## config.mk

```make
export PLATFORM = asap7
export DESIGN_NAME = shift_cmd_ctrl
export DESIGN_NICKNAME = d
export VERILOG_FILES = /design/src/rtl/shift_cmd_ctrl.sv
export SDC_FILE = /design/constraint.sdc
export NUM_CORES = 1
export LEC_CHECK = 0
export BUFFER_PORTS_ARGS = -buffer_cell BUFx4_ASAP7_75t_R
export CORE_UTILIZATION = 47
export CORNER = TC
export CTS_CLUSTER_SIZE = 25
export DETAILED_ROUTE_END_ITERATION = 7
export PLACE_DENSITY = 0.85
export SKIP_LAST_GASP = 1
export SLEW_MARGIN = 20
export SYNTH_ARGS = -nofsm -noshare
export SYNTH_HDL_FRONTEND = slang
export SYNTH_SLANG_ARGS = --single-unit
```

## constraint.sdc

```tcl
# times in ps, capacitances in fF
create_clock -name clk -period 510 [get_ports clk]
set_clock_uncertainty 15 [all_clocks]
set_input_delay 76.5 -clock clk [delete_from_list [all_inputs] [get_ports clk]]
set_output_delay 76.5 -clock clk [all_outputs]
set_load 3 [all_outputs]
```

## src/rtl/shift_cmd_ctrl.sv

```systemverilog
// ---------------------------------------------------------------------------
// shift_cmd_ctrl
//
// Command sequencer for a free-running universal shift register. One command
// is taken per transaction: a parallel load (or clear) is issued, followed by
// `amt` single-bit shift cycles. The register output is then returned on a
// valid/ready result channel.
//
// Build option:
//   SHIFT_CMD_ROTATE_EN  defined   : ROL/ROR feed Q back into SL/SR.
//                        undefined : ROL runs as SLL, ROR runs as SRL.
//
// Ports:
//   clk, rst_n            clock, asynchronous active-low reset
//   cmd_valid/cmd_ready   command handshake (ready only in IDLE)
//   cmd_op, cmd_amt,      operation, shift count, load word
//   cmd_data
//   S1, S0, SL, SR        register mode and serial fill bits
//   PData, shreg_clear    parallel load word, synchronous clear pulse
//   Q                     register output fed back
//   res_valid/res_ready   result handshake
//   res_data              final register contents (pass-through of Q)
//   busy                  high outside IDLE
//
// State  | meaning
// -------+-----------------------------------------------------------
// IDLE   | waiting for a command, cmd_ready high
// LOAD   | one cycle of parallel load (or clear for CLR)
// SHIFT  | one single-bit shift per cycle, counter counts down to 1
// DONE   | register held, result offered until res_ready
// ---------------------------------------------------------------------------
module shift_cmd_ctrl #(
  parameter int WIDTH = 32,
  parameter int AMT_W = 5
) (
  input  logic             clk,
  input  logic             rst_n,
  input  logic             cmd_valid,
  output logic             cmd_ready,
  input  logic [2:0]       cmd_op,
  input  logic [AMT_W-1:0] cmd_amt,
  input  logic [WIDTH-1:0] cmd_data,
  output logic             S1,
  output logic             S0,
  output logic             SL,
  output logic             SR,
  output logic [WIDTH-1:0] PData,
  output logic             shreg_clear,
  input  logic [WIDTH-1:0] Q,
  output logic             res_valid,
  input  logic             res_ready,
  output logic [WIDTH-1:0] res_data,
  output logic             busy
);

  localparam logic [2:0] OP_LOAD  = 3'b000;
  localparam logic [2:0] OP_SLL   = 3'b001;
  localparam logic [2:0] OP_SRL   = 3'b010;
  localparam logic [2:0] OP_SRA   = 3'b011;
  localparam logic [2:0] OP_ROL   = 3'b100;
  localparam logic [2:0] OP_ROR   = 3'b101;
  localparam logic [2:0] OP_CLR   = 3'b110;

  typedef enum logic [1:0] {
    ST_IDLE  = 2'd0,
    ST_LOAD  = 2'd1,
    ST_SHIFT = 2'd2,
    ST_DONE  = 2'd3
  } state_e;

  state_e           state_q, state_d;
  logic [2:0]       op_q, op_d;
  logic [AMT_W-1:0] cnt_q, cnt_d;
  logic [WIDTH-1:0] data_q, data_d;

  function automatic logic is_shift_op(input logic [2:0] op);
    return (op >= OP_SLL) && (op <= OP_ROR);
  endfunction

  always_ff @(posedge clk or negedge rst_n) begin
    if (!rst_n) begin
      state_q <= ST_IDLE;
      op_q    <= OP_LOAD;
      cnt_q   <= '0;
      data_q  <= '0;
    end else begin
      state_q <= state_d;
      op_q    <= op_d;
      cnt_q   <= cnt_d;
      data_q  <= data_d;
    end
  end

  always_comb begin
    state_d     = state_q;
    op_d        = op_q;
    cnt_d       = cnt_q;
    data_d      = data_q;
    S1          = 1'b0;
    S0          = 1'b0;
    SL          = 1'b0;
    SR          = 1'b0;
    shreg_clear = 1'b0;
    res_valid   = 1'b0;
    cmd_ready   = 1'b0;
    busy        = 1'b1;

    case (state_q)
      ST_IDLE: begin
        cmd_ready = 1'b1;
        busy      = 1'b0;
        if (cmd_valid) begin
          op_d    = cmd_op;
          data_d  = cmd_data;
          // Non-shift ops ignore the amount, so a zero count routes LOAD -> DONE.
          cnt_d   = is_shift_op(cmd_op) ? cmd_amt : '0;
          state_d = ST_LOAD;
        end
      end

      ST_LOAD: begin
        if (op_q == OP_CLR) begin
          shreg_clear = 1'b1;
        end else begin
          S1 = 1'b1;
          S0 = 1'b1;
        end
        state_d = (cnt_q != '0) ? ST_SHIFT : ST_DONE;
      end

      ST_SHIFT: begin
        cnt_d = cnt_q - AMT_W'(1);
        case (op_q)
          OP_SLL: S1 = 1'b1;
          OP_ROL: begin
            S1 = 1'b1;
`ifdef SHIFT_CMD_ROTATE_EN
            SL = Q[WIDTH-1];
`endif
          end
          OP_SRL: S0 = 1'b1;
          OP_SRA: begin
            S0 = 1'b1;
            SR = Q[WIDTH-1];
          end
          OP_ROR: begin
            S0 = 1'b1;
`ifdef SHIFT_CMD_ROTATE_EN
            SR = Q[0];
`endif
          end
          default: ;
        endcase
        if (cnt_q == AMT_W'(1)) begin
          state_d = ST_DONE;
        end
      end

      ST_DONE: begin
        res_valid = 1'b1;
        if (res_ready) begin
          state_d = ST_IDLE;
        end
      end

      default: state_d = ST_IDLE;
    endcase
  end

  assign PData    = data_q;
  assign res_data = Q;

endmodule

```

==> reports/results.tsv <==
stage	metric	value	unit
outcome	outcome	completed	
clock_network	cts_setup_buffers	0	
critical_path	critPathCaptureType	output pin	
yosys	synth_seq_cells	42	
floorplanning	die_x	10.45	um
cells_and_area	nets	411	
cells_and_area	antenna_cells	0	
critical_path	crit_path_start_kind	flop	
critical_path	cp_max_fo	13	
cells_and_area	instances_no_fill	398	
sta	fin_tns_setup	0	ps
yosys	synth_cell_types	29	
power_and_ir_drop	power.density	13750	nW/um2
min_path	hold_class	in -> async	
clock_network	clockBufferDepth	2	
drt	first_pass_iters	4	
sta	fmax	2442	MHz
flow_run	drv_cap	0	
placement	dp_cells	390	
sta	final_hold_viol_count	0	
yosys	yosys_warnings	1	
placement	post-dp-hpwl	484.5	um
clock_network	clk_latency	55	ps
clock_network	path_clk_slew	40	ps
critical_path	crit_type	reg -> out	
drt	drt_wl_total	630	um
sta	setup_viol	0	
drt	viasPerCell	5.867	
placement	globalplace.congestion	0.5151	
clock_network	cts_tree	built	
floorplanning	boundaryPins	148	
clock_network	clock-sinks	42	
sta	drv_slew	0	
cells_and_area	syn2layout_area_growth	26.52	%
yosys	syn_avg_cell_area	0.1371	um2
drt	ant_nets	0	
power_and_ir_drop	p_leak	29.51	nW
clock_network	cts-root-buf	BUFx2	
critical_path	arrival	318	ps
drt	drtIter0Drc	74	
sta	hold_ws	16.12	ps
sta	rsz0062_at_grt	false	
floorplanning	die_y	10.45	um
floorplanning	core_area	70.51	um2
placement	place.port_buffers	84	
floorplanning	rows	31	
floorplanning	start_util	0.4764	
power_and_ir_drop	irDropWorstVdd	2.672	mV
yosys	synth-seq-area-share	0.4740	
grt	grt_overflow	0	
drt	drc	0	
floorplanning	fp.dieArea	109.3	um2
cells_and_area	final_common_cell	BUFx4	
grt	first_global_vias	2224	
cells_and_area	drive_above_1_share	0.4196	
sta	fin_crit_sh	0.8031	
grt	grt.total_usage	0.07160	
clock_network	cts_hold_buffers	0	
drt	wire_per_inst	1.583	um
yosys	syn_inst	245	
clock_network	cts_made_buffers	5	
grt	grt_max_degree	43	
sta	fin_crit	409.6	ps
grt	grt_pass1_wl	1.016	mm
critical_path	required	419	ps
drt	num_vias	2335	
clock_network	htreeDepth	2	
clock_network	ctsResizeCount	0	
cells_and_area	fillers	380	
cells_and_area	fin_util	0.6028	
sta	worstMarginPinSlew	115.5	ps
sta	max-slew-margin-rel	0.6392	
yosys	synth_area	33.59	um2
cells_and_area	layout_common_cells	BUFx4 (84), DFFASRHQNx1 (42), TIEHIx1 (42), INVx1 (40), NOR2x1 (37)	
stage by stage:
stage / instance area (um2) / power [mW] / setup slack (ps)
floorplan: 35.39 / 0.4497 / 228.2
global placement: 41.66 / 0.5256 / 172.1
detailed placement: 41.66 / 0.5304 / 168.6
CTS: 42.50 / 0.5885 / 99.48
global route: 42.50 / 0.6066 / 86.13
finish: 42.50 / 0.5846 / 100.4
cell families after synthesis:
family                 Yosys count  share of synthesized area
buffers and inverters           84                     0.1788
other                            2                   0.002604
and+or+nand+nor                 63                     0.1740
AOI/OAI and AO/OA               54                     0.1706
DFF                             42                     0.4740
sequential cells by signal (all words and copies together) (netlist names):
signal   flops
PData       32
cnt_q        5
op_q         3
state_q      2
cell type report:
type,count,area [um2],area share
Tap cell,62,1.808,0.04254
Clock inverter,1,0.07290,0.001715
Sequential cell,42,15.92,0.3746
Multi-Input combinational cell,117,11.58,0.2724
Inverter,41,1.808,0.04254
Tie cell,43,1.881,0.04425
Timing Repair Buffer,85,8.661,0.2038
Clock buffer,7,0.7727,0.01818
synthesized netlist by cell type (all sizes together):
cell type / number / share of area
AO221: 2 / 0.0087
AO32: 2 / 0.0069
NAND3: 1 / 0.0048
INV: 41 / 0.054
OR2: 1 / 0.0026
AO21: 38 / 0.11
TIELO: 1 / 0.0013
OA21: 6 / 0.018
OR3: 3 / 0.0078
NAND2: 7 / 0.018
DFFASRHQN: 42 / 0.47
OA211: 1 / 0.0035
AND4: 6 / 0.018
AOI22: 1 / 0.0043
OAI21: 1 / 0.0035
AO33: 1 / 0.0043
BUF: 43 / 0.13
AOI21: 2 / 0.0069
TIEHI: 1 / 0.0013
AND3: 6 / 0.019
AND2: 2 / 0.0069
NOR2: 37 / 0.096
routing by layer:
metal | track usage | vias to the layer above | wire length (um)
M1 | - | 874 | -
M2 | 0.1550 | 1185 | 227
M3 | 0.1291 | 169 | 271
M4 | 0.03417 | 105 | 78
M5 | 0.03709 | 2 | 52
M6 | 0.0005917 | 0 | 0
M7 | 0 | - | 0
final timing paths:
kind | startpoint | to | slack, ps | cells past startpoint
min | rst_n | PData[13] | 16 | 1
min in group clk | cmd_data[13] | PData[13] | 29 | 2
min reg2reg | PData[8] | PData[8] | 55 | 2
max in group asynchronous | rst_n | PData[0] | 428 | 1
max | state_q[0] | S1 | 100 | 5
max reg2reg | state_q[0] | PData[15] | 153 | 3
where the power goes:
group	internal (mW)	total, mW	switching, mW	leakage [nW]
Combinational	0.174	0.313	0.139	21.2
Clock	0.0272	0.0593	0.0321	1.03
Sequential	0.165	0.212	0.0470	7.24
Total	0.366	0.585	0.218	29.5
critical path, stage by stage (launching register included):
cell and delay, ps:
DFFASRHQNx1 111, INVx1 28, AND2x2 35, OA21x2 26
AO221x1 31, BUFx4 30
Note: power is estimated with default switching activity, not from simulation.
